$ cat src/rtl/pcm_mix_pkg.sv
// Shared constants, types and helpers for the multi-channel PCM-to-PWM output stage.
package pcm_mix_pkg;

  localparam int PCM_W_DEFAULT = 8;
  localparam int N_CH_MAX      = 8;

  typedef logic [PCM_W_DEFAULT-1:0] pcm_t;

  // Ceiling log2, used as the averaging shift for the mix path.
  function automatic int clog2(input int value);
    int result;
    result = 0;
    for (int k = 0; k < 31; k++) begin
      if ((1 << k) < value) result = k + 1;
    end
    return result;
  endfunction

endpackage

$ cat src/rtl/pcm_chan_buf.sv
// One PCM channel: single-entry holding buffer, active sample, sticky underrun and PWM comparator.
module pcm_chan_buf #(
  parameter int SAMPLE_W = 8
) (
  input  logic                clk,
  input  logic                rst_n,
  input  logic [SAMPLE_W-1:0] cnt,
  input  logic                load,
  input  logic                ch_en,
  input  logic                clr_underrun,
  input  logic                s_vld,
  input  logic [SAMPLE_W-1:0] s_data,
  output logic                s_rdy,
  output logic                pwm_out,
  output logic                underrun,
  output logic [SAMPLE_W-1:0] next_active
);

  logic [SAMPLE_W-1:0] sample_buf;
  logic [SAMPLE_W-1:0] active;
  logic                full;
  logic                accept;

  assign s_rdy  = ~full;
  assign accept = s_vld & ~full;

  // Value the active register will hold after this edge; the mixer sums these on the load edge.
  assign next_active = (load && full) ? sample_buf : active;

  // Buffer swap on the period boundary, stream accept otherwise, sticky underrun, PWM compare.
  always_ff @(posedge clk or negedge rst_n) begin
    if (!rst_n) begin
      sample_buf <= '0;
      active     <= '0;
      full       <= 1'b0;
      underrun   <= 1'b0;
      pwm_out    <= 1'b0;
    end else begin
      if (load && full) begin
        active <= sample_buf;
        full   <= 1'b0;
      end else if (accept) begin
        // An accept on the load edge lands here too: it missed this boundary and waits a period.
        sample_buf <= s_data;
        full       <= 1'b1;
      end

      // A set on the same edge wins over a clear.
      if (load && !full && ch_en) begin
        underrun <= 1'b1;
      end else if (clr_underrun) begin
        underrun <= 1'b0;
      end

      pwm_out <= ch_en & (cnt < active);
    end
  end

endmodule

$ cat src/rtl/pcm_mix_pwm.sv
// N-channel PCM-to-PWM output stage with double-buffered samples and an averaged mix output.
module pcm_mix_pwm
  import pcm_mix_pkg::*;
#(
  parameter int N_CH     = N_CH_MAX,
  parameter int SAMPLE_W = PCM_W_DEFAULT
) (
  input  logic                     clk,
  input  logic                     rst_n,
  input  logic [N_CH*SAMPLE_W-1:0] s_data,
  input  logic [N_CH-1:0]          s_vld,
  output logic [N_CH-1:0]          s_rdy,
  input  logic [N_CH-1:0]          ch_en,
  input  logic                     clr_underrun,
  output logic                     period_start,
  output logic [N_CH-1:0]          pwm_out,
  output logic                     mix_out,
  output logic [N_CH-1:0]          underrun
);

  localparam int MIX_SH = clog2(N_CH);
  localparam int SUM_W  = SAMPLE_W + MIX_SH;
  localparam logic [SAMPLE_W-1:0] CNT_MAX = '1;

  logic [SAMPLE_W-1:0]      cnt;
  logic [SAMPLE_W-1:0]      mix;
  logic                     load;
  logic [N_CH*SAMPLE_W-1:0] next_active;
  logic [SUM_W-1:0]         mix_sum;

  assign load = (cnt == CNT_MAX);

  for (genvar g = 0; g < N_CH; g++) begin : g_chan
    pcm_chan_buf #(
      .SAMPLE_W(SAMPLE_W)
    ) u_chan (
      .clk         (clk),
      .rst_n       (rst_n),
      .cnt         (cnt),
      .load        (load),
      .ch_en       (ch_en[g]),
      .clr_underrun(clr_underrun),
      .s_vld       (s_vld[g]),
      .s_data      (s_data[g*SAMPLE_W +: SAMPLE_W]),
      .s_rdy       (s_rdy[g]),
      .pwm_out     (pwm_out[g]),
      .underrun    (underrun[g]),
      .next_active (next_active[g*SAMPLE_W +: SAMPLE_W])
    );
  end

  // Sum of the enabled channels' upcoming samples; wide enough that it never overflows.
  always_comb begin
    mix_sum = '0;
    for (int i = 0; i < N_CH; i++) begin
      if (ch_en[i]) mix_sum = mix_sum + SUM_W'(next_active[i*SAMPLE_W +: SAMPLE_W]);
    end
  end

  // Free-running period counter, boundary pulse, mix latch on the boundary and mix comparator.
  always_ff @(posedge clk or negedge rst_n) begin
    if (!rst_n) begin
      cnt          <= '0;
      period_start <= 1'b0;
      mix          <= '0;
      mix_out      <= 1'b0;
    end else begin
      cnt          <= cnt + 1'b1;
      period_start <= load;
      if (load) mix <= SAMPLE_W'(mix_sum >> MIX_SH);
      mix_out      <= (cnt < mix);
    end
  end

endmodule
$ cat config.mk
export PLATFORM = asap7
export DESIGN_NAME = pcm_mix_pwm
export DESIGN_NICKNAME = d
export VERILOG_FILES = /design/src/rtl/pcm_mix_pkg.sv /design/src/rtl/pcm_chan_buf.sv /design/src/rtl/pcm_mix_pwm.sv
export SDC_FILE = /design/constraint.sdc
export NUM_CORES = 1
export LEC_CHECK = 0
export CAP_MARGIN = 20
export CORE_MARGIN = 1.2
export CORE_UTILIZATION = 36
export CORNER = BC
export CTS_BUF_LIST = BUFx2_ASAP7_75t_R BUFx4_ASAP7_75t_R BUFx8_ASAP7_75t_R
export DETAILED_ROUTE_END_ITERATION = 8
export DONT_BUFFER_PORTS = 1
export SYNTH_ARGS = -nofsm -noshare
export SYNTH_HDL_FRONTEND = slang
export SYNTH_HIERARCHICAL = 1
export SYNTH_MINIMUM_KEEP_SIZE = 0
export SYNTH_SLANG_ARGS = --single-unit
export TNS_END_PERCENT = 30
$ cat constraint.sdc
# times in ps, capacitances in fF
create_clock -name clk -period 2520 [get_ports clk]
set_clock_uncertainty 5 [all_clocks]
set_input_delay 126 -clock clk [delete_from_list [all_inputs] [get_ports clk]]
set_output_delay 126 -clock clk [all_outputs]
set_load 0.5 [all_outputs]
$ cat asap7_excerpts/config.mk
# Some lines of asap7/config.mk
# A value set with ?= is a default, which the design's own settings replace.
export DONT_USE_CELLS          = *x1p*_ASAP7* *xp*_ASAP7*
export DONT_USE_CELLS          += SDF* ICG*
export IO_PLACER_H             ?= M4
export IO_PLACER_V             ?= M5
export PLACE_DENSITY ?= 0.60
export MIN_ROUTING_LAYER       ?= M2
export MIN_CLK_ROUTING_LAYER   ?= M4
export MAX_ROUTING_LAYER       ?= M7
$ cat asap7_excerpts/tech.lef
# Some lines of asap7/lef/asap7_tech_1x_201209.lef
LAYER M1
  TYPE ROUTING ;
  DIRECTION VERTICAL ;
  PITCH 0.036 ;
  WIDTH 0.018 ;
END M1
LAYER M2
  TYPE ROUTING ;
  DIRECTION HORIZONTAL ;
  WIDTH 0.018 ;
  PITCH 0.045 0.036 ;
END M2
LAYER M3
  TYPE ROUTING ;
  DIRECTION VERTICAL ;
  PITCH 0.036 ;
  WIDTH 0.018 ;
END M3
LAYER M4
  TYPE ROUTING ;
  DIRECTION HORIZONTAL ;
  PITCH 0.048 ;
  WIDTH 0.024 ;
END M4
LAYER M5
  TYPE ROUTING ;
  DIRECTION VERTICAL ;
  PITCH 0.048 ;
  WIDTH 0.024 ;
END M5
LAYER M6
  TYPE ROUTING ;
  DIRECTION HORIZONTAL ;
  PITCH 0.064 ;
  WIDTH 0.032 ;
END M6
LAYER M7
  TYPE ROUTING ;
  DIRECTION VERTICAL ;
  PITCH 0.064 ;
  WIDTH 0.032 ;
  TYPE ROUTING ;
  DIRECTION VERTICAL ;
END M7
# Some lines of asap7/lef/asap7sc7p5t_28_R_1x_220121a.lef
SITE asap7sc7p5t
  CLASS CORE ;
  SIZE 0.054 BY 0.270 ;
END asap7sc7p5t
$ cat asap7_excerpts/setRC.tcl
# Some lines of asap7/setRC.tcl
# Resistance in kohm and capacitance in fF, per um of wire. Final timing uses extracted values instead.
set_layer_rc -layer M2 -resistance 4.62311E-02 -capacitance 1.84542E-01
set_layer_rc -layer M3 -resistance 3.63251E-02 -capacitance 1.53955E-01
set_layer_rc -layer M4 -resistance 2.03083E-02 -capacitance 1.89434E-01
set_layer_rc -layer M5 -resistance 1.93005E-02 -capacitance 1.71593E-01
set_layer_rc -layer M6 -resistance 1.18619E-02 -capacitance 1.76146E-01
set_layer_rc -layer M7 -resistance 1.25311E-02 -capacitance 1.47030E-01
set_wire_rc -signal -resistance 3.23151E-02 -capacitance 1.73323E-01
set_wire_rc -clock -resistance 5.13971E-02 -capacitance 1.44549E-01
$ cat asap7_excerpts/cells.lib
/* An excerpt, not the whole library; the values are those that the flow read. Cells: for some kinds
   of gate, the type with the most instances after synthesis of run 1. Some cells of the worst setup
   path after synthesis of run 1 are included. Delay tables are given for some arcs of that path,
   cut to the rows and columns near its slews and loads. Of an arc's conditions, only those that set
   its delay on the path are kept. Units and nominal conditions, the same in each file, are given
   once. Other cells, attributes and tables are omitted. */
/* asap7/lib/NLDM/asap7sc7p5t_AO_RVT_FF_nldm_211120.lib.gz */
library (asap7sc7p5t_AO_RVT_FF_nldm_211120) {
  delay_model : table_lookup;
  capacitive_load_unit (1,ff);
  leakage_power_unit : "1pW";
  time_unit : "1ps";
  voltage_unit : "1V";
  nom_temperature : 0;
  nom_voltage : 0.77;
  operating_conditions (PVT_0P77V_0C) {
    process : 1;
    temperature : 0;
    voltage : 0.77;
  }
  lu_table_template (delay_template_7x7_x1) {
    variable_1 : input_net_transition;
    variable_2 : total_output_net_capacitance;
  }
  cell (AOI21x1_ASAP7_75t_R) {
    area : 0.11664;
    pin (Y) {
      direction : output;
      function : "(!A1 * !B) + (!A2 * !B)";
      timing () {
        related_pin : "A2";
        timing_sense : negative_unate;
        timing_type : combinational;
        cell_rise (delay_template_7x7_x1) {
          index_1 ("20, 40");
          index_2 ("0.72, 1.44, 2.88");
          values ( \
            "10.5845, 12.7651, 16.7629", \
            "13.1869, 15.8286, 20.4805" \
          );
        }
      }
    }
    pin (A1) {
      direction : input;
      capacitance : 1.23979;
    }
    pin (A2) {
      direction : input;
      capacitance : 1.08977;
    }
    pin (B) {
      direction : input;
      capacitance : 1.24162;
    }
  }
}
/* asap7/lib/NLDM/asap7sc7p5t_INVBUF_RVT_FF_nldm_220122.lib.gz */
library (asap7sc7p5t_INVBUF_RVT_FF_nldm_211120) {
  lu_table_template (delay_template_7x7_x1) {
    variable_1 : input_net_transition;
    variable_2 : total_output_net_capacitance;
  }
  cell (BUFx3_ASAP7_75t_R) {
    area : 0.08748;
    pin (Y) {
      direction : output;
      function : "A";
      timing () {
        related_pin : "A";
        timing_sense : positive_unate;
        timing_type : combinational;
        cell_fall (delay_template_7x7_x1) {
          index_1 ("5, 10");
          index_2 ("5.76, 11.52, 23.04");
          values ( \
            "16.5021, 21.2998, 30.376", \
            "18.1104, 22.91, 31.9999" \
          );
        }
      }
    }
    pin (A) {
      direction : input;
      capacitance : 0.693513;
    }
  }
  cell (INVx1_ASAP7_75t_R) {
    area : 0.04374;
    leakage_power () {
      value : 32.6162;
    }
    pin (Y) {
      direction : output;
      function : "!A";
    }
    pin (A) {
      direction : input;
      capacitance : 0.683716;
    }
  }
}
/* asap7/lib/NLDM/asap7sc7p5t_SIMPLE_RVT_FF_nldm_211120.lib.gz */
library (asap7sc7p5t_SIMPLE_RVT_FF_nldm_250407) {
  lu_table_template (delay_template_7x7) {
    variable_1 : input_net_transition;
    variable_2 : total_output_net_capacitance;
  }
  cell (AND2x2_ASAP7_75t_R) {
    area : 0.08748;
    pin (Y) {
      direction : output;
      function : "(A * B)";
      timing () {
        related_pin : "A";
        timing_sense : positive_unate;
        timing_type : combinational;
        cell_fall (delay_template_7x7) {
          index_1 ("10, 20, 40, 80");
          index_2 ("1.44, 2.88");
          values ( \
            "16.4898, 18.7461", \
            "19.8157, 22.0731", \
            "25.0816, 27.4386", \
            "32.54, 35.0937" \
          );
        }
      }
    }
    pin (A) {
      direction : input;
      capacitance : 0.565527;
    }
    pin (B) {
      direction : input;
      capacitance : 0.577011;
    }
  }
  cell (FAx1_ASAP7_75t_R) {
    area : 0.20412;
    pin (CON) {
      direction : output;
      function : "(!A * !B) + (!A * !CI) + (!B * !CI)";
      timing () {
        related_pin : "B";
        timing_sense : negative_unate;
        timing_type : combinational;
        when : "(A * !CI)";
        cell_fall (delay_template_7x7) {
          index_1 ("10, 20, 40");
          index_2 ("0.72, 1.44, 2.88");
          values ( \
            "13.5649, 16.6264, 22.5406", \
            "16.4631, 19.5495, 25.5166", \
            "20.6092, 24.6017, 31.4497" \
          );
        }
      }
    }
    pin (SN) {
      direction : output;
      function : "(A * B * !CI) + (A * !B * CI) + (!A * B * CI) + (!A * !B * !CI)";
    }
    pin (A) {
      direction : input;
      capacitance : 2.04328;
    }
    pin (B) {
      direction : input;
      capacitance : 2.24198;
    }
    pin (CI) {
      direction : input;
      capacitance : 1.65129;
    }
  }
  cell (NAND2x1_ASAP7_75t_R) {
    area : 0.08748;
    cell_leakage_power : 73.0228;
    leakage_power () {
      value : 73.0228;
    }
    pin (Y) {
      direction : output;
      function : "(!A) + (!B)";
    }
    pin (A) {
      direction : input;
      capacitance : 1.07898;
    }
    pin (B) {
      direction : input;
      capacitance : 1.08055;
    }
  }
  cell (OR3x1_ASAP7_75t_R) {
    area : 0.08748;
    pin (Y) {
      direction : output;
      function : "(A) + (B) + (C)";
      timing () {
        related_pin : "A";
        timing_sense : positive_unate;
        timing_type : combinational;
        cell_fall (delay_template_7x7) {
          index_1 ("10, 20, 40, 80");
          index_2 ("0.72, 1.44, 2.88");
          values ( \
            "19.2306, 21.7854, 26.045", \
            "22.079, 24.6317, 28.8915", \
            "26.5332, 29.1725, 33.542", \
            "33.1559, 35.8486, 40.2492" \
          );
        }
      }
    }
    pin (A) {
      direction : input;
      capacitance : 0.653695;
    }
    pin (B) {
      direction : input;
      capacitance : 0.613187;
    }
    pin (C) {
      direction : input;
      capacitance : 0.646268;
    }
  }
  cell (XNOR2x2_ASAP7_75t_R) {
    area : 0.16038;
    pin (Y) {
      direction : output;
      function : "(A * B) + (!A * !B)";
      timing () {
        related_pin : "B";
        timing_sense : negative_unate;
        timing_type : combinational;
        when : "!A";
        cell_fall (delay_template_7x7) {
          index_1 ("20, 40");
          index_2 ("1.44, 2.88");
          values ( \
            "27.6704, 30.2613", \
            "30.3133, 32.8804" \
          );
        }
      }
    }
    pin (A) {
      direction : input;
      capacitance : 1.08224;
    }
    pin (B) {
      direction : input;
      capacitance : 1.01434;
    }
  }
}
/* asap7/lib/NLDM/asap7sc7p5t_SEQ_RVT_FF_nldm_220123.lib */
library (asap7sc7p5t_SEQ_RVT_FF_nldm_220123) {
  lu_table_template (delay_template_7x7) {
    variable_1 : input_net_transition;
    variable_2 : total_output_net_capacitance;
  }
  cell (DFFASRHQNx1_ASAP7_75t_R) {
    area : 0.37908;
    leakage_power () {
      value : 190.671;
    }
    pin (QN) {
      direction : output;
      function : "IQN";
      timing () {
        related_pin : "CLK";
        timing_sense : non_unate;
        timing_type : rising_edge;
        cell_fall (delay_template_7x7) {
          index_1 ("5, 10");
          index_2 ("2.88, 5.76, 11.52");
          values ( \
            "46.7566, 56.3899, 71.9257", \
            "48.2945, 57.9249, 73.4601" \
          );
        }
      }
    }
    pin (CLK) {
      direction : input;
      capacitance : 0.503152;
    }
    pin (D) {
      direction : input;
      capacitance : 0.623429;
    }
    pin (RESETN) {
      direction : input;
      capacitance : 0.802909;
    }
    pin (SETN) {
      direction : input;
      capacitance : 1.16446;
    }
    ff (IQN,IQNN) {
      clear : "!SETN";
      clocked_on : "CLK";
      next_state : "!D";
      preset : "!RESETN";
    }
  }
}
# Use of the excerpt's cells after synthesis of run 1
[synth_cell_usage]
columns = ["lib_cell", "count", "area_um2"]
rows = [
  ["DFFASRHQNx1", 170, 64.444],
  ["INVx1", 134, 5.861],
  ["NAND2x1", 115, 10.060],
  ["AOI21x1", 64, 7.465],
  ["FAx1", 45, 9.185],
  ["AND2x2", 22, 1.925],
  ["XNOR2x2", 11, 1.764],
  ["OR3x1", 11, 0.962],
  ["BUFx3", 10, 0.875],
  ["other types (35)", 498, 56.760],
  ["all cells", 1080, 159.301],
]

# Worst setup path after synthesis of run 1, arc by arc
# OpenSTA, ideal clock, no wires.
[synth_launch]
path_kind = "register to register"
launch_clk_at_ps = 0.0
[synth_arcs]
columns = ["lib_cell", "arc", "edges", "in_slew_ps", "fanout", "output_load_fF", "cell_delay_ps", "t_out_ps"]
rows = [
  ["DFFASRHQNx1", "CLK -> QN", "rise -> fall", 0.0, 4, 2.99, 45.6, 45.6],
  ["OR3x1", "A -> Y", "fall -> fall", 27.4, 4, 2.69, 30.0, 75.6],
  ["OR3x1", "C -> Y", "fall -> fall", 18.3, 3, 2.64, 28.2, 103.8],
  ["OR3x1", "C -> Y", "fall -> fall", 18.1, 3, 2.04, 26.4, 130.2],
  ["OR2x2", "B -> Y", "fall -> fall", 15.5, 1, 0.69, 18.1, 148.3],
  ["BUFx3", "A -> Y", "fall -> fall", 6.5, 10, 7.45, 18.4, 166.6],
  ["INVx1", "A -> Y", "fall -> rise", 15.4, 17, 11.40, 36.8, 203.5],
  ["BUFx2", "A -> Y", "rise -> rise", 69.2, 9, 7.22, 32.9, 236.4],
  ["NAND2x2", "B -> Y", "rise -> fall", 25.4, 10, 9.99, 19.9, 256.3],
  ["AOI21x1", "A2 -> Y", "fall -> rise", 28.6, 3, 2.31, 16.7, 273.0],
  ["AND3x1", "B -> Y", "rise -> rise", 21.8, 1, 0.68, 19.7, 292.6],
  ["INVx1", "A -> Y", "rise -> fall", 9.2, 1, 1.65, 8.2, 300.8],
  ["(+26 left out)", "--", "--", "--", "--", "--", "--", "--"],
  ["AND2x2", "A -> Y", "fall -> fall", 25.7, 1, 0.63, 20.0, 812.8],
  ["AO21x1", "B -> Y", "fall -> fall", 5.9, 1, 2.24, 19.5, 832.2],
  ["FAx1", "B -> CON", "fall -> rise", 14.5, 1, 1.65, 22.6, 854.8],
  ["FAx1", "CI -> SN", "rise -> fall", 37.2, 1, 1.08, 39.9, 894.8],
  ["NAND2x1", "B -> Y", "fall -> rise", 28.7, 2, 1.28, 13.9, 908.7],
  ["AND3x1", "C -> Y", "rise -> rise", 16.1, 1, 2.24, 23.6, 932.3],
  ["FAx1", "B -> CON", "rise -> fall", 17.9, 1, 1.08, 17.4, 949.7],
  ["NAND2x1", "B -> Y", "fall -> rise", 22.1, 2, 2.25, 15.9, 965.5],
  ["XNOR2x2", "B -> Y", "rise -> fall", 21.0, 1, 0.92, 26.9, 992.4],
  ["XNOR2x2", "B -> Y", "fall -> rise", 7.3, 1, 0.57, 19.6, 1012.0],
  ["OR2x2", "B -> Y", "rise -> rise", 6.4, 1, 0.64, 12.6, 1024.6],
  ["OA21x2", "B -> Y", "rise -> rise", 5.8, 1, 0.62, 14.9, 1039.6],
]
[synth_path_end]
arrival_time_ps = 1039.6
required_time_ps = 2500.2
path_slack_ps = 1460.6

==> impl_metrics.sql, run 1 <==
INSERT INTO impl_metrics (metric_group, metric, value, unit) VALUES
('logic_synthesis', 'syn-cell-area', '159', 'µm²'),
('logic_synthesis', 'yosysUniqueCellTypes', '44', ''),
('logic_synthesis', 'yosys_register_bits', '170', ''),
('logic_synthesis', 'synth-seq-area-share', '40.5', '%'),
('power_and_ir_drop', 'power_per_cell_area', '1010', 'mW/mm²'),
('detailed_routing', 'route.m3.wl', '1640', 'µm'),
('timing', 'setup_viol', '0', ''),
('detailed_routing', 'highest_layer', 'M5', ''),
('die', 'start_util', '36.6', '%'),
('clocking', 'cts_resized', '0', ''),
('place', 'port_buffers', '0', ''),
('timing', 'layout_worst_path_cycle_share', '44.1', '%'),
('timing', 'timing.fmax', '0.899', 'GHz'),
('clocking', 'tritoncts.num_buffers', '17', ''),
('detailed_routing', 'detailed_router_s_first_iteration_violation_count', '287', ''),
('die', 'die_footprint', '549', 'µm²'),
('worst_hold_path', 'hold_class', 'register to register', ''),
('critical_path', 'criticalPathCategory', 'register to register', ''),
('power_and_ir_drop', 'ir_worst_vdd', '0.583', 'mV'),
('detailed_routing', 'remaining_number_of_nets_flagged_by_the_antenna_check_after_routing', '0', ''),
('clocking', 'postCtsSetupBuffers', '0', ''),
('global_route', 'grt_usage', '7.31', '%'),
('clocking', 'clock_tree.htree_level_count', '4', ''),
('clocking', 'cts_tree', 'built', ''),
('final_layout', 'most-common-layout-cells', 'DFFASRHQNx1_ASAP7_75t_R (170), TIEHIx1_ASAP7_75t_R (170), INVx1_ASAP7_75t_R (133), NAND2x1_ASAP7_75t_R (115), OA21x2_ASAP7_75t_R (96)', ''),
('logic_synthesis', 'post_synthesis_average_cell_area', '0.148', 'µm²'),
('timing', 'fin_crit', '1112', 'ps'),
('detailed_routing', 'vias_per_cell', '7.17', ''),
('critical_path', 'worst_setup_path_start_kind', 'register', ''),
('logic_synthesis', 'async_reset_ff_share', '100', '%'),
('detailed_routing', 'routedWlPerCell', '2.35', 'µm'),
('timing', 'whs', '34.0', 'ps'),
('final_layout', 'antenna_cells', '0', ''),
('timing', 'hold_violations', '0', ''),
('detailed_routing', 'detail_route.wirelength.m2', '1300', 'µm'),
('logic_synthesis', 'synthFlopType', 'DFFASRHQNx1_ASAP7_75t_R', ''),
('timing', 'drv_slew', '0', ''),
('job', 'timing.max_cap.violations', '0', ''),
('outcome', 'outcome', 'complete, no violations', ''),
('global_route', 'global_route_wire_length_before_repair', '5120', 'µm'),
('place', 'post-dp-hpwl', '2400', 'µm'),
('power_and_ir_drop', 'cellLeakagePower', '94.1', 'nW'),
('timing', 'timing.slew.headroom', '11.8', '%'),
('critical_path', 'worst-endpoint-arrival', '1154', 'ps'),
('die', 'floorplan.core_area', '436', 'µm²'),
('timing', 'finalSetupTns', '0', 'ps'),
('final_layout', 'num-nets-final', '1358', ''),
('final_layout', 'area_delta_synth_final', '8.23', '%'),
('detailed_routing', 'first_pass_iters', '4', ''),
('clocking', 'max-clock-path-buffers', '2', ''),
('timing', 'post-route-worst-setup-slack', '1408', 'ps'),
('critical_path', 'critical_path_peak_fanout', '38', ''),
('die', 'die_x', '23.4', 'µm'),
('die', 'io_pins', '109', ''),
('final_layout', 'post_route_cells_drive_above_1_share', '26.1', '%'),
('clocking', 'clock_insertion_delay_at_the_later_pin_of_the_skew_report', '64', 'ps'),
('critical_path', 'worstSetupEndpointType', 'register', ''),
('die', 'chipHeight', '23.4', 'µm'),
('logic_synthesis', 'ys.warnings.count', '40', ''),
('timing', 'setup_repair_after_global_routing_missed_its_margin', 'no', ''),
('critical_path', 'critPathMaxStageDelay', '52', 'ps'),
('final_layout', 'fillCellCount', '2103', ''),
('detailed_routing', 'vias', '10013', ''),
('place', 'place_worst_setup_slack', '1412', 'ps'),
('detailed_routing', 'detailroute.wirelength.m4', '242', 'µm'),
('logic_synthesis', 'syn-instance-count', '1080', ''),
('place', 'place.gp.congestion', '0.554', ''),
('clocking', 'cts.sinks', '170', ''),
('clocking', 'holdBufCountCts', '0', ''),
('detailed_routing', 'post-route-drc-count', '0', ''),
('clocking', 'clkSlewWorstSetupHoldPaths', '16', 'ps'),
('critical_path', 'worst_ep_required_time', '2562', 'ps'),
('critical_path', 'path_common_cell', 'FAx1_ASAP7_75t_R', ''),
('clocking', 'cts_root_buf', 'BUFx4_ASAP7_75t_R', ''),
('global_route', 'grt_pass1_vias', '9241', ''),
('timing', 'timing_worst_slew_pin_value', '282', 'ps'),
('detailed_routing', 'routed_wl', '3290', 'µm'),
('critical_path', 'slowest_stage', 'DFFASRHQNx1_ASAP7_75t_R', ''),
('global_route', 'grt_start_max_net_pins', '171', ''),
('global_route', 'globalRouteOverflowTotal', '0', ''),
('die', 'core.rowCount', '77', '');
==> logic make-up after synthesis <==
logic type               synth area share [%]
other                                   0.247
flip-flops                               40.5
XOR/XNOR                                 6.32
adder cells (fa/ha/maj)                  7.50
buffers and inverters                    5.77
AND/OR/NAND/NOR                          19.0
AO/OA/AOI/OAI                            20.7
==> Yosys cell counts (13+ instances only) <==
cell,n,area (µm²)
AO21x1_ASAP7_75t_R,43,3.76
MAJx2_ASAP7_75t_R,21,2.76
NOR2x1_ASAP7_75t_R,15,1.31
OR2x2_ASAP7_75t_R,41,3.59
XOR2x1_ASAP7_75t_R,16,2.80
AO32x1_ASAP7_75t_R,17,1.98
OA21x2_ASAP7_75t_R,96,9.80
BUFx2_ASAP7_75t_R,15,1.09
DFFASRHQNx1_ASAP7_75t_R,170,64.4
NAND2x1_ASAP7_75t_R,115,10.1
INVx1_ASAP7_75t_R,134,5.86
OAI21x1_ASAP7_75t_R,13,1.52
AND2x2_ASAP7_75t_R,22,1.92
AOI21x1_ASAP7_75t_R,64,7.46
AND3x1_ASAP7_75t_R,81,7.09
FAx1_ASAP7_75t_R,45,9.19
AO22x2_ASAP7_75t_R,17,2.48
XOR2x2_ASAP7_75t_R,30,4.81
==> final cells by class <==
class | count | area, µm² | area share (%)
flip-flops and latches | 170 | 64.4 | 37.4
repair buffers | 1 | 0.0875 | 0.0507
clock buffers | 19 | 3.15 | 1.83
inverters | 143 | 6.40 | 3.71
tie cells | 170 | 7.44 | 4.31
well taps | 154 | 4.49 | 2.60
clock inverters | 13 | 1.12 | 0.651
multi-input cells | 727 | 85.3 | 49.5
==> metal layers <==
metal / vias to the layer above / GRT usage, %
M4: 84 / 2.73
M1: 3612 / -
M5: 0 / 1.96
M3: 425 / 14.4
M2: 5892 / 16.7
M7: - / 0
M6: 0 / 0
==> flip-flops by register name (all words and copies together), names as in the netlist <==
register                  cells
mix_out                       1
g_chan.u_chan/active         64
cnt                           8
mix                           8
period_start                  1
g_chan.u_chan/underrun        8
g_chan.u_chan/sample_buf     64
g_chan.u_chan/full            8
g_chan.u_chan/pwm_out         8
==> final timing paths <==
check	startpoint	depth (start not counted)	slack, ps	endpoint
min reg2reg	cnt[0]$_DFF_PN0_	0	34	cnt[0]$_DFF_PN0_
min	cnt[0]$_DFF_PN0_	0	34	cnt[0]$_DFF_PN0_
max in group asynchronous	rst_n	0	2383	g_chan[3].u_chan/sample_buf[4]$_DFFE_PN0P_
max reg2reg	cnt[1]$_DFF_PN0_	44	1408	mix[5]$_DFFE_PN0P_
max	cnt[1]$_DFF_PN0_	44	1408	mix[5]$_DFFE_PN0P_
min in group asynchronous	rst_n	0	50	g_chan[7].u_chan/sample_buf[0]$_DFFE_PN0P_
==> metrics by stage <==
step | utilization [%] | instances | power, W | area (µm²)
after floorplan | - | 1241 | 0.0000991 | 166
after global placement | 38.6 | 1365 | 0.0000991 | 168
after detailed placement | 38.6 | 1365 | 0.0000992 | 168
after CTS | 39.6 | 1397 | 0.000175 | 172
after global routing | 39.6 | 1397 | 0.000179 | 172
final | 39.6 | 1397 | 0.000174 | 172
==> critical path: cells and delay by family, from the launching register on <==
family / cells / cell delay, ps
flops: 1 / 52
fa+ha+maj: 13 / 386
xor+xnor: 2 / 46
simple gates: 14 / 311
compound gates: 8 / 153
buf+inv: 7 / 115
==> power by group <==
part,switching [W],total [W],internal (W)
Sequential,0.00000330,0.0000789,0.0000756
Clock,0.0000408,0.0000760,0.0000352
Combinational,0.00000943,0.0000187,0.00000920
Total,0.0000535,0.000174,0.000120
Note: power is estimated with default switching activity, not from simulation.
==> inputs of run 2 (changes only) <==
==> constraint.sdc (replaced) <==
# times in ps, capacitances in fF
create_clock -name clk -period 960 [get_ports clk]
set_clock_uncertainty 5 [all_clocks]
set_input_delay 48 -clock clk [delete_from_list [all_inputs] [get_ports clk]]
set_output_delay 48 -clock clk [all_outputs]
set_load 0.5 [all_outputs]
==> impl_metrics.sql, run 2 (same netlist as run 1, synthesis figures left out) <==
INSERT INTO impl_metrics (metric_group, metric, value, unit) VALUES
('outcome', 'outcome', 'finished with violations', ''),
('outcome', 'failing_checks', 'negative setup slack', ''),
('final_layout', 'num-nets-final', '1616', ''),
('critical_path', 'criticalPathCategory', 'register to register', ''),
('power_and_ir_drop', 'ir_worst_vdd', '0.951', 'mV'),
('final_layout', 'final_util', '44.2', '%'),
('critical_path', 'worstSetupEndpointType', 'register', ''),
('timing', 'setup_viol', '1', ''),
('critical_path', 'path_common_cell', 'FAx1_ASAP7_75t_R', ''),
('clocking', 'cts_root_buf', 'BUFx4_ASAP7_75t_R', ''),
('global_route', 'globalRouteOverflowTotal', '0', ''),
('global_route', 'grt_start_max_net_pins', '171', ''),
('detailed_routing', 'vias_per_cell', '6.70', ''),
('die', 'die_footprint', '549', 'µm²'),
('global_route', 'global_route_wire_length_before_repair', '5440', 'µm'),
('timing', 'layout_worst_path_cycle_share', '101', '%'),
('detailed_routing', 'routedWlPerCell', '2.13', 'µm'),
('critical_path', 'critPathMaxStageDelay', '43', 'ps'),
('final_layout', 'post_route_cells_drive_above_1_share', '39.0', '%'),
('global_route', 'grt_pass1_vias', '10345', ''),
('detailed_routing', 'routed_wl', '3520', 'µm'),
('die', 'start_util', '36.6', '%'),
('critical_path', 'worst_setup_path_start_kind', 'register', ''),
('final_layout', 'antenna_cells', '0', ''),
('timing', 'finalSetupTns', '-7.08', 'ps'),
('power_and_ir_drop', 'power_per_cell_area', '2530', 'mW/mm²'),
('die', 'floorplan.core_area', '436', 'µm²'),
('timing', 'timing_worst_slew_pin_value', '238', 'ps'),
('clocking', 'tritoncts.num_buffers', '17', ''),
('detailed_routing', 'post-route-drc-count', '0', ''),
('die', 'core.rowCount', '77', ''),
('final_layout', 'mostFrequentLayoutCell', 'BUFx2_ASAP7_75t_R', ''),
('global_route', 'grt_usage', '7.83', '%'),
('power_and_ir_drop', 'cellLeakagePower', '111', 'nW'),
('final_layout', 'area_delta_synth_final', '21.0', '%'),
('place', 'post-dp-hpwl', '2460', 'µm'),
('final_layout', 'fillCellCount', '2219', ''),
('clocking', 'clock_insertion_delay_at_the_later_pin_of_the_skew_report', '64', 'ps'),
('detailed_routing', 'first_pass_iters', '4', ''),
('timing', 'fin_crit', '967', 'ps'),
('clocking', 'clkSlewWorstSetupHoldPaths', '14', 'ps'),
('critical_path', 'worst_ep_required_time', '1003', 'ps'),
('critical_path', 'critical_path_peak_fanout', '15', ''),
('place', 'place.gp.congestion', '0.550', ''),
('detailed_routing', 'remaining_number_of_nets_flagged_by_the_antenna_check_after_routing', '0', ''),
('worst_hold_path', 'hold_class', 'primary input to register', ''),
('final_layout', 'most-common-layout-cells', 'BUFx2_ASAP7_75t_R (223), DFFASRHQNx1_ASAP7_75t_R (170), TIEHIx1_ASAP7_75t_R (170), INVx1_ASAP7_75t_R (130), NAND2x1_ASAP7_75t_R (114)', ''),
('clocking', 'cts_tree', 'built', ''),
('timing', 'setup_repair_after_global_routing_missed_its_margin', 'yes', ''),
('die', 'die_x', '23.4', 'µm'),
('clocking', 'cts.sinks', '170', ''),
('place', 'port_buffers', '0', ''),
('clocking', 'clock_tree.htree_level_count', '4', ''),
('final_layout', 'reg_top3', 'g_chan.u_chan/active x64, g_chan.u_chan/sample_buf x64', ''),
('timing', 'timing.fmax', '1.03', 'GHz'),
('timing', 'post-route-worst-setup-slack', '-7.08', 'ps'),
('detailed_routing', 'detailed_router_s_first_iteration_violation_count', '185', ''),
('die', 'io_pins', '109', ''),
('detailed_routing', 'vias', '11076', ''),
('critical_path', 'slowest_stage', 'DFFASRHQNx1_ASAP7_75t_R', ''),
('critical_path', 'worst-endpoint-arrival', '1010', 'ps'),
('die', 'chipHeight', '23.4', 'µm'),
('job', 'timing.max_cap.violations', '0', ''),
('clocking', 'max-clock-path-buffers', '2', ''),
('timing', 'drv_slew', '0', ''),
('timing', 'timing.slew.headroom', '25.7', '%'),
('timing', 'hold_violations', '0', '');
==> run 2: path summary, 6_finish.rpt <==
path / from / to / slack, ps / cells past startpoint
max in group asynchronous: rst_n / g_chan[5].u_chan/underrun$_DFFE_PN0P_ / 761 / 5
min: ch_en[7] / g_chan[7].u_chan/pwm_out$_DFF_PN0_ / 6 / 3
max: cnt[2]$_DFF_PN0_ / mix[5]$_DFFE_PN0P_ / -7 / 44
min in group asynchronous: rst_n / g_chan[7].u_chan/full$_DFFE_PN0P_ / 12 / 4
min reg2reg: mix[4]$_DFFE_PN0P_ / mix[4]$_DFFE_PN0P_ / 34 / 1
max reg2reg: cnt[2]$_DFF_PN0_ / mix[5]$_DFFE_PN0P_ / -7 / 44
==> run 2: stage by stage <==
| stage | total power (W) | instance area (µm²) | std cells | worst slack (ps) | hold WS (ps) |
|---|---|---|---|---|---|
| after floorplan | 0.000260 | 167 | 1241 | -55.1 | 26.1 |
| after global placement | 0.000261 | 171 | 1395 | -1.80 | 33.6 |
| after detailed placement | 0.000261 | 171 | 1395 | -17.8 | 34.1 |
| after CTS | 0.000486 | 189 | 1613 | -8.64 | 0.107 |
| after global routing | 0.000504 | 193 | 1654 | -44.0 | 0.0640 |
| final | 0.000487 | 193 | 1654 | -7.08 | 5.74 |
==> run 2: area by class of cell <==
type	instances	area, µm²	area share [%]
Tie cell	170	7.44	3.86
Timing Repair Buffer	259	20.1	10.4
Multi-Input combinational cell	727	85.3	44.3
Tap cell	154	4.49	2.33
Clock inverter	11	1.06	0.552
Inverter	143	6.53	3.39
Clock buffer	20	3.32	1.72
Sequential cell	170	64.4	33.4
==> run 2: critical path, delay by kind of cell, from the launching register on <==
kind	cells	cell delay (ps)
AO/OA/AOI/OAI	10	188
XOR/XNOR	4	96
adder cells (fa/ha/maj)	9	258
buffers and inverters	7	91
flip-flops	1	43
AND/OR/NAND/NOR	14	261
==> run 2: where the power goes <==
| part | switching (W) | total (W) | internal, W |
|---|---|---|---|
| registers | 0.00000893 | 0.000207 | 0.000198 |
| clock network | 0.000102 | 0.000197 | 0.0000950 |
| logic | 0.0000375 | 0.0000824 | 0.0000447 |
==> run 2: repair_timing <==
action	CTS	global route
gates cloned	0	0
hold buffers	185	38
pin swaps	20	9
endpoints found under the hold margin	263	48
setup endpoints to repair	3	4
setup buffers	2	1
==> run 2: layer usage <==
metal	part of all wire, %	wire [µm]	track usage [%]
M2	37	1310	16.8
M3	53	1880	16.7
M4	6.2	218	2.29
M5	3.0	105	2.26
M6	0	0	0
M7	0	0	0
==> inputs of run 3 (changes only) <==
--- a/config.mk
+++ b/config.mk
@@ -12,6 +12,7 @@
 export CTS_BUF_LIST = BUFx2_ASAP7_75t_R BUFx4_ASAP7_75t_R BUFx8_ASAP7_75t_R
 export DETAILED_ROUTE_END_ITERATION = 8
 export DONT_BUFFER_PORTS = 1
+export MAX_ROUTING_LAYER = M5
 export SYNTH_ARGS = -nofsm -noshare
 export SYNTH_HDL_FRONTEND = slang
 export SYNTH_HIERARCHICAL = 1
==> impl_metrics.sql, run 3 (same netlist as run 1, synthesis figures left out) <==
INSERT INTO impl_metrics (metric_group, metric, value, unit) VALUES
('outcome', 'outcome', 'finished with violations', ''),
('outcome', 'failing_checks', 'negative setup slack', ''),
('global_route', 'globalRouteOverflowTotal', '0', ''),
('timing', 'post-route-worst-setup-slack', '-11.7', 'ps'),
('global_route', 'gr-max-usage-layer', 'M2', ''),
('clocking', 'clock_insertion_delay_at_the_later_pin_of_the_skew_report', '65', 'ps'),
('global_route', 'grt.m2_usage', '17.0', '%'),
('detailed_routing', 'routed_wl', '3530', 'µm'),
('die', 'start_util', '36.6', '%'),
('critical_path', 'rr_startpoint', 'cnt[2]$_DFF_PN0_', ''),
('job', 'timing.max_cap.violations', '0', ''),
('place', 'place.gp.congestion', '0.604', ''),
('timing', 'whs', '6.80', 'ps'),
('timing', 'timing.slew.headroom', '36.9', '%'),
('clocking', 'max-clock-path-buffers', '2', ''),
('die', 'chipHeight', '23.4', 'µm'),
('place', 'post-dp-hpwl', '2470', 'µm'),
('critical_path', 'setup.reg_to_reg.worst_slack', '-12', 'ps'),
('die', 'io_pins', '109', ''),
('final_layout', 'num-nets-final', '1632', ''),
('final_layout', 'fin_area', '194', 'µm²'),
('clocking', 'clkSlewWorstSetupHoldPaths', '14', 'ps'),
('place', 'placed_cell_area', '171', 'µm²'),
('timing', 'hold_violations', '0', ''),
('critical_path', 'critical_path_peak_fanout', '7', ''),
('timing', 'timing_worst_slew_pin_value', '202', 'ps'),
('detailed_routing', 'vias', '11176', ''),
('worst_hold_path', 'min_delay_worst_endpoint', 'g_chan[5].u_chan/sample_buf[6]$_DFFE_PN0P_', ''),
('die', 'die_x', '23.4', 'µm'),
('power_and_ir_drop', 'power_per_cell_area', '2560', 'mW/mm²'),
('global_route', 'grt_pass1_vias', '10579', ''),
('final_layout', 'final_util', '44.5', '%'),
('critical_path', 'r2r_depth', '46', ''),
('timing', 'drv_slew', '0', ''),
('detailed_routing', 'post-route-drc-count', '0', ''),
('worst_hold_path', 'hold_class', 'primary input to register', ''),
('clocking', 'cts_root_buf', 'BUFx4_ASAP7_75t_R', ''),
('final_layout', 'final-instance-count-excl-fill', '1669', ''),
('worst_hold_path', 'worstHoldStart', 's_vld[5]', ''),
('timing', 'setup_viol', '3', ''),
('critical_path', 'worst_setup_path_start_kind', 'register', ''),
('timing', 'fin_crit', '972', 'ps'),
('final_layout', 'area_delta_synth_final', '21.7', '%'),
('final_layout', 'mostFrequentLayoutCell', 'BUFx2_ASAP7_75t_R', ''),
('power_and_ir_drop', 'ir_worst_vdd', '1.11', 'mV'),
('timing', 'setup_repair_after_global_routing_missed_its_margin', 'yes', ''),
('final_layout', 'post_route_cells_drive_above_1_share', '39.5', '%'),
('critical_path', 'criticalPathCategory', 'register to register', ''),
('clocking', 'tritoncts.num_buffers', '17', ''),
('final_layout', 'most-common-layout-cells', 'BUFx2_ASAP7_75t_R (237), DFFASRHQNx1_ASAP7_75t_R (170), TIEHIx1_ASAP7_75t_R (170), INVx1_ASAP7_75t_R (131), NAND2x1_ASAP7_75t_R (114)', ''),
('global_route', 'grt_start_max_net_pins', '171', ''),
('global_route', 'grt.m4_usage', '2.52', '%'),
('detailed_routing', 'detailed_router_s_first_iteration_violation_count', '173', ''),
('die', 'core.rowCount', '77', ''),
('final_layout', 'reg_top3', 'g_chan.u_chan/active x64, g_chan.u_chan/sample_buf x64', ''),
('critical_path', 'rr_endpoint', 'mix[5]$_DFFE_PN0P_', ''),
('detailed_routing', 'routedWlPerCell', '2.12', 'µm'),
('global_route', 'grt_usage', '10.3', '%'),
('timing', 'layout_worst_path_cycle_share', '101', '%'),
('critical_path', 'worst-endpoint-arrival', '1016', 'ps'),
('critical_path', 'path_common_cell', 'FAx1_ASAP7_75t_R', ''),
('detailed_routing', 'vias_per_cell', '6.70', ''),
('critical_path', 'slowest_stage', 'DFFASRHQNx1_ASAP7_75t_R', ''),
('global_route', 'global_route_wire_length_before_repair', '5510', 'µm'),
('clocking', 'cts.sinks', '170', ''),
('final_layout', 'antenna_cells', '0', ''),
('critical_path', 'critPathMaxStageDelay', '43', 'ps'),
('critical_path', 'worst_ep_required_time', '1004', 'ps'),
('timing', 'timing.fmax', '1.03', 'GHz'),
('detailed_routing', 'remaining_number_of_nets_flagged_by_the_antenna_check_after_routing', '0', ''),
('critical_path', 'worstSetupEndpointType', 'register', ''),
('worst_hold_path', 'min_path_cells', '2', ''),
('timing', 'finalSetupTns', '-17.3', 'ps'),
('clocking', 'cts_tree', 'built', ''),
('die', 'die_footprint', '549', 'µm²'),
('detailed_routing', 'first_pass_iters', '4', ''),
('clocking', 'clock_tree.htree_level_count', '4', ''),
('place', 'port_buffers', '0', ''),
('place', 'dp.cells', '1396', ''),
('die', 'floorplan.core_area', '436', 'µm²'),
('power_and_ir_drop', 'cellLeakagePower', '112', 'nW'),
('global_route', 'use_m3', '16.9', '%');
## run 3: report_power, final
part	leakage, nW	switching (W)	internal (W)
logic	89.0	0.0000380	0.0000452
clock network	3.70	0.000103	0.000103
registers	18.8	0.00000886	0.000198
total	112	0.000150	0.000346
## run 3: worst max path at each step
stage                                 from            endpoint  slack [ps]  depth (start not counted)
after global routing      cnt[0]$_DFF_PN0_  mix[5]$_DFFE_PN0P_         -48                         45
after detailed placement  cnt[2]$_DFF_PN0_  mix[5]$_DFFE_PN0P_         -17                         44
after global placement    cnt[0]$_DFF_PN0_  mix[5]$_DFFE_PN0P_          -2                         46
after floorplan           cnt[1]$_DFF_PN0_  mix[5]$_DFFE_PN0P_         -55                         47
final                     cnt[2]$_DFF_PN0_  mix[5]$_DFFE_PN0P_         -12                         46
after CTS                 cnt[2]$_DFF_PN0_  mix[5]$_DFFE_PN0P_         -12                         45
## run 3: worst max-delay path: cells and delay by family, from the launching register on
kind	cells	cell delay, ps
AOI/OAI and AO/OA	10	186
xor gates and xnor gates	4	95
adders and majority gates	10	272
buffers and inverters	9	108
DFF	1	43
and+or+nand+nor	13	240
## run 3: final cells by class
class	count	area, µm²
repair buffers	275	21.0
multi-input cells	727	85.3
clock inverters	9	0.991
well taps	154	4.49
flip-flops and latches	170	64.4
fillers	2172	242
clock buffers	21	3.60
inverters	143	6.52
tie cells	170	7.44
## run 3: metrics by stage
stage | total power (W) | setup WS (ps)
after floorplan | 0.000260 | -55.1
after global placement | 0.000261 | -2.33
after detailed placement | 0.000261 | -16.8
after CTS | 0.000496 | -11.8
after global routing | 0.000514 | -48.4
final | 0.000496 | -11.7
## run 3: timing repair
action	in CTS	in global routing
setup endpoints to repair	3	4
hold buffers	202	36
setup buffers	3	1
endpoints found under the hold margin	263	43
pin swaps	18	7
## run 3: layer usage
metal | part of all wire (%) | routed length (µm)
M2 | 39 | 1370
M3 | 53 | 1860
M4 | 5.9 | 207
M5 | 2.7 | 97
M6 | 0 | 0
M7 | 0 | 0
